$ cat src/rtl/fb_plot.sv
// Pixel sink: buffers plotted points in a small FIFO and drains them into a
// 1-bit-per-pixel framebuffer write port, sweeping the buffer clear on request.
module fb_plot #(
    parameter int OUT_WIDTH   = 8,
    parameter int FIFO_DEPTH  = 16,
    parameter int HOLD_MARGIN = 4
) (
    input  logic                   clk,
    input  logic                   rst,
    input  logic                   wr,
    input  logic [OUT_WIDTH-1:0]   xout,
    input  logic [OUT_WIDTH-1:0]   yout,
    input  logic                   line_busy,
    input  logic                   frame_start,
    output logic                   hold,
    output logic                   fb_we,
    output logic [2*OUT_WIDTH-1:0] fb_addr,
    output logic                   fb_data,
    output logic                   frame_done,
    output logic                   ovf
);
    localparam int AW = 2 * OUT_WIDTH;
    localparam int PW = $clog2(FIFO_DEPTH);
    localparam int CW = PW + 1;
    localparam logic [AW:0]   CNT_ONE   = 1;
    localparam logic [PW-1:0] PTR_ONE   = 1;
    localparam logic [CW-1:0] OCC_ONE   = 1;
    localparam logic [CW-1:0] OCC_FULL  = CW'(FIFO_DEPTH);
    localparam logic [CW-1:0] OCC_HOLD  = CW'(FIFO_DEPTH - HOLD_MARGIN);

    typedef enum logic {ST_CLEAR = 1'b0, ST_PLOT = 1'b1} state_t;

    state_t          state, state_n;
    logic [AW:0]     cnt, cnt_n;      // MSB set means the sweep has passed the last address
    logic            pending, pending_n;

    logic [AW-1:0]   mem [FIFO_DEPTH];
    logic [PW-1:0]   rd_ptr, wr_ptr;
    logic [CW-1:0]   occ;
    logic            empty, full, pop, push, start_clear;

    logic            we_n, data_n, done_n;
    logic [AW-1:0]   addr_n;

    assign empty       = (occ == '0);
    assign full        = (occ == OCC_FULL);
    assign start_clear = (state == ST_PLOT) && pending && empty && !line_busy;
    assign pop         = (state == ST_PLOT) && !empty;
    assign push        = wr && (!full || pop);
    assign hold        = (state == ST_CLEAR) || pending || (occ >= OCC_HOLD);

    // Pixel FIFO storage needs no reset; occupancy and pointers define validity.
    always_ff @(posedge clk) begin
        if (push) mem[wr_ptr] <= {yout, xout};
    end

    always_ff @(posedge clk) begin
        if (rst) begin
            rd_ptr <= '0;
            wr_ptr <= '0;
            occ    <= '0;
            ovf    <= 1'b0;
        end else begin
            if (push) wr_ptr <= wr_ptr + PTR_ONE;
            if (pop)  rd_ptr <= rd_ptr + PTR_ONE;
            if (push && !pop)      occ <= occ + OCC_ONE;
            else if (!push && pop) occ <= occ - OCC_ONE;
            if (wr && full && !pop) ovf <= 1'b1;
        end
    end

    // State register
    always_ff @(posedge clk) begin
        if (rst) begin
            state   <= ST_CLEAR;
            cnt     <= '0;
            pending <= 1'b0;
        end else begin
            state   <= state_n;
            cnt     <= cnt_n;
            pending <= pending_n;
        end
    end

    // Next-state logic
    always_comb begin
        state_n   = state;
        pending_n = pending;
        case (state)
            ST_CLEAR: begin
                pending_n = 1'b0;
                if (cnt[AW]) state_n = ST_PLOT;
            end
            ST_PLOT: begin
                if (start_clear) begin
                    state_n   = ST_CLEAR;
                    pending_n = 1'b0;
                end else if (frame_start) begin
                    pending_n = 1'b1;
                end
            end
            default: state_n = ST_CLEAR;
        endcase
    end

    // Output logic: next values of the registered write port and sweep counter
    always_comb begin
        we_n   = 1'b0;
        data_n = fb_data;
        addr_n = fb_addr;
        done_n = 1'b0;
        cnt_n  = cnt;
        case (state)
            ST_CLEAR: begin
                if (!cnt[AW]) begin
                    we_n   = 1'b1;
                    data_n = 1'b0;
                    addr_n = cnt[AW-1:0];
                    cnt_n  = cnt + CNT_ONE;
                end else begin
                    done_n = 1'b1;
                    cnt_n  = '0;
                end
            end
            ST_PLOT: begin
                if (pop) begin
                    we_n   = 1'b1;
                    data_n = 1'b1;
                    addr_n = mem[rd_ptr];
                end else if (start_clear) begin
                    // The first clear write issues on the transition edge itself.
                    we_n   = 1'b1;
                    data_n = 1'b0;
                    addr_n = '0;
                    cnt_n  = CNT_ONE;
                end
            end
            default: ;
        endcase
    end

    always_ff @(posedge clk) begin
        if (rst) begin
            fb_we      <= 1'b0;
            fb_addr    <= '0;
            fb_data    <= 1'b0;
            frame_done <= 1'b0;
        end else begin
            fb_we      <= we_n;
            fb_addr    <= addr_n;
            fb_data    <= data_n;
            frame_done <= done_n;
        end
    end
endmodule

$ cat config.mk
export PLATFORM = asap7
export DESIGN_NAME = fb_plot
export DESIGN_NICKNAME = d
export VERILOG_FILES = /design/src/rtl/fb_plot.sv
export SDC_FILE = /design/constraint.sdc
export NUM_CORES = 1
export LEC_CHECK = 0
export ABC_AREA = 1
export BUFFER_PORTS_ARGS = -buffer_cell BUFx4_ASAP7_75t_R
export CAP_MARGIN = 30
export CORE_ASPECT_RATIO = 0.7
export CORE_MARGIN = 2
export CORE_UTILIZATION = 45
export CORNER = WC
export DETAILED_ROUTE_END_ITERATION = 10
export HOLD_SLACK_MARGIN = 12.0
export SLEW_MARGIN = 30
export SYNTH_ARGS = -nofsm -noshare
export SYNTH_HDL_FRONTEND = slang
export SYNTH_SLANG_ARGS = --single-unit
export TNS_END_PERCENT = 100
$ cat constraint.sdc
# times in ps, capacitances in fF
create_clock -name clk -period 664 [get_ports clk]
set_clock_uncertainty 20 [all_clocks]
set_input_delay 66.4 -clock clk [delete_from_list [all_inputs] [get_ports clk]]
set_output_delay 66.4 -clock clk [all_outputs]
set_load 2 [all_outputs]
# ---- Yosys cells after proc, flatten, opt, wreduce, memory -nomap -nowiden
# Memories as Yosys holds them, arrays and structs flattened. A register that Yosys moved wholly into a read port is not among the register bits.
# Cells that the tools add are included.
dict set report totals {
  ramBits 256
  out_inout_bits 21
  register_bits 52
  memories 1
}
# memory words width read_ports rd_clocked_by_memory_dff wr line_no
set mem_list {}
lappend mem_list {mem 16 16 1 1 1 37} ;# logic [AW-1:0] mem [FIFO_DEPTH];
dict set report classes {
  muxes 28
  order_cmp 1
  bitwise_logic 1
  addsub 5
  eq_ne 6
  n_reduce_logical 22
}
# cell n
set op_table {}
lappend op_table {{2-to-1 mux 17 bit} 3}
lappend op_table {{2-to-1 mux 16 bit} 3}
lappend op_table {{case mux 17 bit (2 select lines)} 1}
lappend op_table {{case mux 16 bit (2 select lines)} 1}
lappend op_table {{adder 17 x 1 -> 17 bit, second input constant} 1}
lappend op_table {{2-to-1 mux 1 bit} 12}
lappend op_table {{2-to-1 mux 5 bit} 2}
lappend op_table {{logical AND 1 bit} 9}
lappend op_table {{adder 4 x 1 -> 4 bit, second input constant} 2}
lappend op_table {{2-to-1 mux 4 bit} 2}
lappend op_table {{case mux 1 bit (2 select lines)} 4}
lappend op_table {{adder 5 x 1 -> 5 bit, second input constant} 1}
lappend op_table {{== test 5 bit, second input constant} 1}
lappend op_table {{greater-or-equal comparator 5 x 4 -> 1 bit, second input constant} 1}
lappend op_table {{logical NOT 1 bit} 5}
lappend op_table {{logical NOT 5 bit} 1}
lappend op_table {{subtractor 5 x 1 -> 5 bit, second input constant} 1}
lappend op_table {{!= test 2 bit, second input constant} 2}
lappend op_table {{AND reduction 2 bit} 2}
lappend op_table {{logical OR 1 bit} 3}
lappend op_table {{!= test 3 x 1 -> 1 bit, second input constant} 1}
lappend op_table {{!= test 3 x 2 -> 1 bit, second input constant} 1}
lappend op_table {{!= test 2 x 1 -> 1 bit, second input constant} 1}
lappend op_table {{nonzero test 2 bit} 1}
lappend op_table {{other kinds (2)} 2}

# ---- Longest topological paths before layout
# Gate-level depths: netlist of the first run.
dict set report depth {
  word_depth 9
  ltp_mapped 12
}

# ---- Worst setup path before layout of the first run
# No wires, ideal clock.
dict set report synth_timing {
  kind {register to register}
  start {reg occ[0]}
  end {reg occ[3]}
  path_stages_with_launch 12
  synth_period_minus_slack_ps 563.9
  arrival_time_ps 514.0
  required_time_ps 614.1
  path_slack_ps 100.1
  path_cell_list {DFFHQNx1 NAND2x1 NOR2x1 AO21x2 BUFx6f NOR2x2 FAx1 FAx1 XOR2x2 NOR2x1 OAI22x1 AOI21x1}
}
dict set report synth_between {
  elab_chain_cells 8
  elab_cells_between_ends 16
  cone_classes {add/sub (2); eq/ne (1); mux (2); reduce/logical (11)}
}
# element line_no
set synth_rtl {}
lappend synth_rtl {{start: declaration} 39} ;# logic [CW-1:0] occ;
lappend synth_rtl {{start signal: assignment} 66} ;# if (push && !pop) occ <= occ + OCC_ONE;
lappend synth_rtl {{start signal: assignment} 67} ;# else if (!push && pop) occ <= occ - OCC_ONE;
lappend synth_rtl {{parallel branches: the longest is 8 deep, another holds subtractor 5 x 1 -> 5 bit} -}
# Parallel ways; which one is timed is not known. The select of a mux whose other input is x is not followed.
# A chain may end at the register's enable or synchronous reset.

# ---- Worst setup path in the final report of the first run
# Ends and elaborated chain as after synthesis.

==> results of run 1 <==
synth_stat cells, drive strengths merged:
| cell type | count | area [um2] |
|---|---|---|
| OA21 | 111 | 11.3 |
| NOR2 | 81 | 7.67 |
| AND3 | 15 | 1.31 |
| AO21 | 155 | 13.6 |
| FA | 2 | 0.408 |
| OA211 | 3 | 0.350 |
| NOR3 | 6 | 0.962 |
| AND2 | 18 | 1.57 |
| OR2 | 1 | 0.0875 |
| DFFHQN | 312 | 91.0 |
| BUF | 140 | 11.6 |
| INV | 84 | 3.72 |
| OR3 | 25 | 2.26 |
| OAI21 | 246 | 28.7 |
| XOR2 | 1 | 0.160 |
| AOI211 | 3 | 0.525 |
| NAND2 | 291 | 25.5 |
| NAND3 | 5 | 0.802 |
| AO22 | 1 | 0.131 |
| AOI21 | 160 | 18.7 |
| OR4 | 1 | 0.102 |
| OAI22 | 1 | 0.146 |
| AND4 | 2 | 0.204 |
worst min-delay path, delay by kind of cell:
family / cells / cell delay, ps
and+or+nand+nor: 1 / 28
AOI/OAI and AO/OA: 1 / 13
buffers and inverters: 2 / 75
worst max path at each step:
stage,from,to,slack [ps]
2_1_floorplan,occ[0],occ[3],100
3_3_place_gp,occ[0],occ[3],68
5_1_grt,occ[0],occ[3],32
3_5_place_dp,occ[0],occ[3],60
6_report,occ[0],occ[3],54
4_1_cts,occ[0],occ[3],53
per-layer routing:
layer / routed length [um] / vias to the layer above / global-route usage
M4: 314 / 70 / 0.0150
M1: - / 5513 / -
M6: 0 / 0 / 0
M7: 0 / - / 0
M5: 85 / 0 / 0.0102
M2: 2100 / 8177 / 0.211
M3: 2190 / 559 / 0.159
area by class of cell:
class | instances | area share
inverters | 84 | 0.0163
multi-input cells | 1128 | 0.488
flip-flops and latches | 312 | 0.388
repair buffers | 117 | 0.0533
well taps | 171 | 0.0212
clock inverters | 1 | 0.000311
clock buffers | 31 | 0.0333
cells in the final DEF (no fill, tap or decap), drive strengths merged, types with 15 or more instances in the layout:
master,count
DFFHQN,312
NAND2,291
OAI21,246
AOI21,160
AO21,155
BUF,148
OA21,111
INV,85
NOR2,81
OR3,25
AND2,18
AND3,15
timing repair:
| action | in CTS | in global routing |
|---|---|---|
| hold endpoints to repair | 258 | 0 |
| hold buffers | 24 | 0 |
| setup endpoints to repair | 0 | 0 |
flip-flops by register name (all words and copies together) (netlist names), named ones only:
| name | flops |
|---|---|
| fb_addr | 16 |
| ovf | 1 |
| wr_ptr | 4 |
| mem | 256 |
| frame_done | 1 |
| cnt | 17 |
| fb_we | 1 |
| occ | 5 |
| pending | 1 |
| state | 1 |
| fb_data | 1 |
| rd_ptr | 4 |
stage by stage:
| stage | power, mW | cell area [um2] | setup WS (ps) | hold slack (ps) |
|---|---|---|---|---|
| 5_1_grt | 1.11 | 235 | 32.0 | 14.7 |
| 3_3_place_gp | 0.742 | 223 | 67.8 | 54.8 |
| 3_5_place_dp | 0.745 | 224 | 60.4 | 55.5 |
| 2_1_floorplan | 0.728 | 221 | 100 | 52.8 |
| 6_report | 1.08 | 235 | 54.4 | 16.6 |
| 4_1_cts | 1.08 | 233 | 53.5 | 14.2 |
cells by family (layout without fill, tap and decap cells):
| logic type | Yosys count | after routing |
|---|---|---|
| xor+xnor | 1 | 1 |
| buf+inv | 224 | 233 |
| compound gates | 680 | 680 |
| simple gates | 445 | 445 |
| flops | 312 | 312 |
| fa+ha+maj | 2 | 2 |
power breakdown:
part | internal [mW] | total [mW] | switching [mW]
combinational | 0.0757 | 0.150 | 0.0722
clock | 0.193 | 0.344 | 0.151
sequential | 0.533 | 0.583 | 0.0486
total | 0.802 | 1.08 | 0.272
==> results_dict.tcl, run 1 <==
set metrics [dict create \
    max-cap-violations 0 \
    cts_resized 0 \
    utilization 0.484 \
    cts_tree "built" \
    hold_depth 4 \
    dp_cells 1782 \
    drt-initial-drc-count 227 \
    ctsRootBufferMaster "BUFx8" \
    status "finished, final reports clean" \
    synth_fp_nets 1687 \
    grt_pass1_wl_mm 7.21 \
    timing.setup.tns_ps 0 \
    crit_chain "NAND2x1 -> NOR2x1 -> AO21x2 -> NOR2x2 -> FAx1 -> FAx1 -> XOR2x2 -> NOR2x1 -> OAI22x1 -> AOI21x1" \
    cp.depth 10 \
    seq_area_um2 91.1 \
    fmax_mhz 1640 \
    core_area_um2 485 \
    vias_per_cell 7.77 \
    cts_num_sinks 312 \
    r2r.worst_path.cells 10 \
    fin_crit_ps 610 \
    cts_buffer_depth 3 \
    grt_pass1_vias 12827 \
    worstSetupEndpointType "flip-flop" \
    synthDistinctLibCells 33 \
    detail-route-antenna-nets 0 \
    fillers 2448 \
    ctsHtreeMaxLevel 1 \
    die_w_um 30.5 \
    yosys_warnings 1 \
    critPathSlowestCell "DFFHQNx1" \
    post-cts-setup-buffers 0 \
    grtUsageTotal 0.0816 \
    synth.avg_cell_area_um2 0.133 \
    dieArea_um2 687 \
    synthAdderAreaFrac 0.00185 \
    reg2reg_from "occ[0]" \
    cp_top_family "simple AND/OR/NAND/NOR gates" \
    ir_worst_vdd_v 0.00252 \
    crit_type "reg -> reg" \
    grt-ovfl-total 0 \
    avgRoutedWirePerCell_um 2.54 \
    antenna_cells 0 \
    report.final.slew_viol_count 0 \
    totalWireLength_mm 4.69 \
    critPathRequiredTime_ps 756 \
    hold_class "in -> reg" \
    rrSetupSlack_ps 54 \
    grt_max_degree 74 \
    finalCritPeriodShare 0.918 \
    cts_buffers 18 \
    finalSetupViolations 0 \
    drt_first_pass_iters 4 \
    fin_nets 1684 \
    multi_input_area_um2 114 \
    place_congestion 0.556 \
    path_clk_slew_ps 28 \
    worstMarginPinSlew_ps 198 \
    start_util 0.455 \
    synthSimpleGateAreaFrac 0.183 \
    power_leakage_nw 2940 \
    drc_errors 0 \
    min_from "yout[4]" \
    vias 14319 \
    ys_seq_area_frac 0.412 \
    rsz0062_at_grt "false" \
    drive_above_1_share 0.185 \
    powerDensity_nw_per_um2 4590 \
    fp.dieH_um 22.5 \
    cp.arrival_ps 702 \
    ios 42 \
    slowest_delay_ps 106 \
    synth_compound_area_frac 0.333 \
    startpoint_type "flip-flop" \
    crit_path_max_fanout 16 \
    hpwl_mm 3.00 \
    holdPathEnd "mem[10][12]" \
    synth-xor-area-share 0.000727 \
    syn_inst 1664 \
    stdcell_count 1844 \
    clk_latency_ps 125 \
    timing.slew.headroom 0.382 \
    port_buffers 41 \
    synth_comb_area_leader "compound AO/OA/AOI/OAI gates" \
    core.rowCount 68 \
    cp_num_buf_inv 0 \
    timing.final.hold_violations 0 \
    ys_ff_latch 312 \
    r2r_end "occ[3]" \
    syn_to_final_growth_pct 6.35 \
    syn_area_um2 221 \
]
No activity file was read; power rests on OpenSTA's default activity.
==> run 2: changes to the inputs <==
--- a/config.mk
+++ b/config.mk
@@ -12,3 +12,3 @@
 export CORE_MARGIN = 2
-export CORE_UTILIZATION = 45
+export CORE_UTILIZATION = 31
 export CORNER = WC
==> constraint.sdc (replaced) <==
# times in ps, capacitances in fF
create_clock -name clk -period 664 [get_ports clk]
set_clock_uncertainty 20 [all_clocks]
set_input_delay 132.8 -clock clk [delete_from_list [all_inputs] [get_ports clk]]
set_output_delay 132.8 -clock clk [all_outputs]
set_load 2 [all_outputs]
==> run 2 against run 1 <==
- total power fell by 3.7%
- via count fell by 0.27%
- first-iteration DRC count fell by 4.4%
- sequential share of layout area rose by 0.27 points
- clock power fell by 11%
- clock-buffer cell count fell by 2
- critical path type unchanged
- maximum frequency rose by 0.21%
- non-clock buffer count fell by 16
- combinational power barely moved
- hold slack improved by 34 ps
- highest routed layer unchanged
==> results_dict.tcl, run 2 (synthesized netlist as in run 1, its figures left out) <==
set metrics [dict create \
    fp.dieH_um 26.3 \
    utilization 0.331 \
    avgRoutedWirePerCell_um 2.58 \
    ir_worst_vdd_v 0.00165 \
    rsz0062_at_grt "false" \
    ctsHtreeMaxLevel 1 \
    wl_m4_um 303 \
    powerDensity_nw_per_um2 4450 \
    power.share.clock 0.295 \
    grt_max_degree 74 \
    ios 42 \
    power_leakage_nw 2890 \
    largest_registers "mem x256, cnt x17, fb_addr x16" \
    vias 14280 \
    p_sw_mw 0.270 \
    top_usage_layer "M2" \
    setup_ws_ps 55.7 \
    finalCritPeriodShare 0.916 \
    cts_tree "built" \
    worstMarginPinSlew_ps 210 \
    core.rowCount 82 \
    cp.arrival_ps 703 \
    swShare 0.260 \
    cts_buffers 18 \
    hold_depth 2 \
    largest_reg_flops 256 \
    crit_start "occ[0]" \
    drive_above_1_share 0.176 \
    worstSetupEndpointType "flip-flop" \
    max-cap-violations 0 \
    wl_m3_mm 2.18 \
    grt_pass1_vias 12956 \
    critPathRequiredTime_ps 758 \
    fillers 3177 \
    cts_resized 0 \
    r2r.worst_path.cells 10 \
    dieArea_um2 945 \
    seq_area_um2 91.1 \
    fin_nets 1668 \
    crit_end "occ[3]" \
    status "finished, final reports clean" \
    grtUsageTotal 0.0604 \
    reg2reg_from "occ[0]" \
    path_clk_slew_ps 22 \
    hold_buffers 0 \
    totalWireLength_mm 4.80 \
    vias_per_cell 7.67 \
    port_buffers 41 \
    fmax_mhz 1640 \
    hold_class "in -> reg" \
    multi_input_area_um2 114 \
    crit_path_max_fanout 16 \
    rrSetupSlack_ps 56 \
    fin_crit_ps 608 \
    startpoint_type "flip-flop" \
    final_cell_mix "308 x DFFHQNx1, 290 x NAND2x1, 246 x OAI21x1" \
    die_w_um 35.9 \
    crit_chain "NAND2x1 -> NOR2x1 -> AO21x2 -> NOR2x2 -> FAx1 -> FAx1 -> XOR2x2 -> NOR2x1 -> OAI22x1 -> AOI21x1" \
    pwr-share-comb 0.143 \
    m2Wirelength_mm 2.14 \
    report.final.slew_viol_count 0 \
    min_from "frame_start" \
    syn_to_final_growth_pct 5.61 \
    core_area_um2 704 \
    max_flop_register "mem" \
    slowest_delay_ps 107 \
    post-cts-setup-buffers 0 \
    timing.final.hold_violations 0 \
    place_ws_ps 47.6 \
    grtUsagem2 0.159 \
    grt_pass1_wl_mm 7.34 \
    place_congestion 0.547 \
    use_m3 0.113 \
    grt-ovfl-total 0 \
    timing.slew.headroom 0.345 \
    drt_first_pass_iters 4 \
    drt-initial-drc-count 217 \
    drc_errors 0 \
    clk_latency_ps 127 \
    cts_num_sinks 312 \
    seqPwrFrac 0.562 \
    cts_buffer_depth 3 \
    timing.setup.tns_ps 0 \
    detail-route-antenna-nets 0 \
    grtUsagem4 0.00809 \
    r2r_end "occ[3]" \
    start_util 0.313 \
    hpwl_mm 3.24 \
    ctsRootBufferMaster "BUFx8" \
    internal_power_mw 0.765 \
    final_common_cell "DFFHQNx1" \
    antenna_cells 0 \
    finalSetupViolations 0 \
    crit_type "reg -> reg" \
    critPathSlowestCell "DFFHQNx1" \
]
run 2: power by group through the flow:
stage	Sequential, mW	Clock, mW	Combinational [mW]
detailed placement	0.597	0	0.149
global placement	0.596	0	0.147
global route	0.587	0.323	0.157
finish	0.583	0.306	0.148
floorplan	0.592	0	0.136
CTS	0.584	0.310	0.150
run 2: stage by stage:
stage | cell area, um2 | hold slack [ps] | cells | power, mW
floorplan | 221 | 52.8 | 1664 | 0.728
global placement | 224 | 54.9 | 1820 | 0.743
detailed placement | 226 | 55.5 | 1829 | 0.747
CTS | 233 | 45.3 | 1859 | 1.04
global route | 233 | 43.4 | 1861 | 1.07
finish | 233 | 50.7 | 1861 | 1.04
run 2: how the worst min path moves through the flow:
| stage | to | slack [ps] |
|---|---|---|
| floorplan | mem[15][0] | 53 |
| global placement | mem[7][9] | 55 |
| detailed placement | mem[3][6] | 56 |
| CTS | pending | 45 |
| global route | pending | 43 |
| finish | pending | 51 |
run 2: layout make-up:
class                           instances  area share
Inverter                               84      0.0164
Tap cell                              206      0.0258
Sequential cell                       312       0.391
Clock inverter                          1    0.000313
Clock buffer                           29      0.0281
Timing Repair Buffer                  101      0.0478
Multi-Input combinational cell       1128       0.491
run 2: critical path, delay by kind of cell, from the launching register on:
kind            cells  cell delay [ps]
flops               1              107
compound gates      3              123
simple gates        4              144
fa+ha+maj           2              133
xor+xnor            1               69
run 2: per-layer routing:
metal	vias to the layer above	share of wire
M5	0	0.036
M3	601	0.45
M7	-	0
M6	0	0
M1	5479	-
M4	76	0.063
M2	8124	0.45
==> run 3: changes to the inputs <==
- PLACE_DENSITY: unset -> 0.58
==> run 3 against run 2 <==
- via count shrank 1.3%
- die area is the same
- clock power grew 10%
- worst setup slack gained 3.0 ps
- clock-buffer cell count grew 2
- final area shrank 0.11%
- register-to-register slack gained 3 ps
- largest power group unchanged
- highest routed layer unchanged
==> results_dict.tcl, run 3 (synthesized netlist as in run 1, its figures left out) <==
set metrics [dict create \
    avgRoutedWirePerCell_um 2.60 \
    cp_num_buf_inv 0 \
    max_flop_register "mem" \
    hpwl_mm 3.16 \
    drt-initial-drc-count 196 \
    startpoint_type "flip-flop" \
    powerDensity_nw_per_um2 4580 \
    timing.slew.headroom 0.319 \
    report.final.slew_viol_count 0 \
    ctsHtreeMaxLevel 1 \
    totalWireLength_mm 4.82 \
    timing.setup.tns_ps 0 \
    place_congestion 0.532 \
    core_area_um2 704 \
    hold_buffers 0 \
    hold_class "in -> reg" \
    finalSetupViolations 0 \
    drc_errors 0 \
    fp.dieH_um 26.3 \
    fin_crit_ps 605 \
    clk_latency_ps 127 \
    ios 42 \
    syn_to_final_growth_pct 5.50 \
    worstSetupEndpointType "flip-flop" \
    cp.arrival_ps 702 \
    grt_max_degree 68 \
    largest_reg_flops 256 \
    worstMarginPinSlew_ps 218 \
    drt_first_pass_iters 3 \
    finalPower_mw 1.07 \
    cts_resized 0 \
    timing.final.hold_violations 0 \
    start_util 0.313 \
    fin_nets 1658 \
    ir_worst_vdd_v 0.00183 \
    power_leakage_nw 2880 \
    max-cap-violations 0 \
    drive_above_1_share 0.172 \
    largest_registers "mem x256, cnt x17, fb_addr x16" \
    detail-route-antenna-nets 0 \
    ctsRootBufferMaster "BUFx8" \
    cp_top_family "simple AND/OR/NAND/NOR gates" \
    port_buffers 41 \
    crit_chain "NAND2x1 -> NOR2x1 -> AO21x2 -> NOR2x2 -> FAx1 -> FAx1 -> XOR2x2 -> NOR2x1 -> OAI22x1 -> AOI21x1" \
    crit_path_max_fanout 16 \
    grtUsageTotal 0.0606 \
    cts_buffers 18 \
    critPathRequiredTime_ps 761 \
    fmax_mhz 1650 \
    rsz0062_at_grt "false" \
    dieArea_um2 945 \
    vias_per_cell 7.60 \
    cts_num_sinks 312 \
    antenna_cells 0 \
    core.rowCount 82 \
    finalCritPeriodShare 0.912 \
    cts_tree "built" \
    grt-ovfl-total 0 \
    slowest_delay_ps 105 \
    grt_pass1_wl_mm 7.36 \
    vias 14088 \
    status "finished, final reports clean" \
    final_cell_mix "308 x DFFHQNx1, 290 x NAND2x1, 246 x OAI21x1" \
    critPathSlowestCell "DFFHQNx1" \
    cts_buffer_depth 3 \
    path_clk_slew_ps 23 \
    die_w_um 35.9 \
    crit_type "reg -> reg" \
    post-cts-setup-buffers 0 \
    final_common_cell "DFFHQNx1" \
    grt_pass1_vias 12870 \
]
## run 3: where the power goes
part / switching (mW) / internal, mW
Sequential: 0.0489 / 0.533
Combinational: 0.0720 / 0.0742
Clock: 0.152 / 0.184
Total: 0.273 / 0.792
## run 3: per-layer routing
| metal | track usage | vias to the layer above | wire length [um] |
|---|---|---|---|
| M7 | 0 | - | 0 |
| M6 | 0 | 0 | 0 |
| M5 | 0.0122 | 0 | 151 |
| M4 | 0.00911 | 76 | 275 |
| M3 | 0.118 | 507 | 2260 |
| M2 | 0.155 | 8044 | 2130 |
| M1 | - | 5461 | - |
## run 3: area by class of cell
cell class              count  area, um2
multi-input cells        1128        114
well taps                 206       6.01
repair buffers             91       9.87
fillers                  3210        471
inverters                  84       3.83
clock inverters             1      0.102
flip-flops and latches    312       91.1
clock buffers              31       7.55
## run 3: final timing paths
path	endpoint	start	slack, ps	cells past startpoint
max	occ[3]	occ[0]	59	10
min	pending	frame_start	52	2
max reg2reg	occ[3]	occ[0]	59	10
min reg2reg	mem[15][9]	mem[15][9]	55	1
## run 3: metrics by stage
step                      setup slack [ps]  hold slack, ps  utilization  instances  instance area, um2
after floorplan                        100            52.8            -       1664                 221
final                                 58.6            51.9        0.331       1853                 233
after CTS                             60.8            46.2        0.331       1853                 233
after global placement                54.1            54.9        0.318       1814                 224
after global routing                  32.9            43.9        0.331       1853                 233
after detailed placement              48.2            55.7        0.320       1821                 225
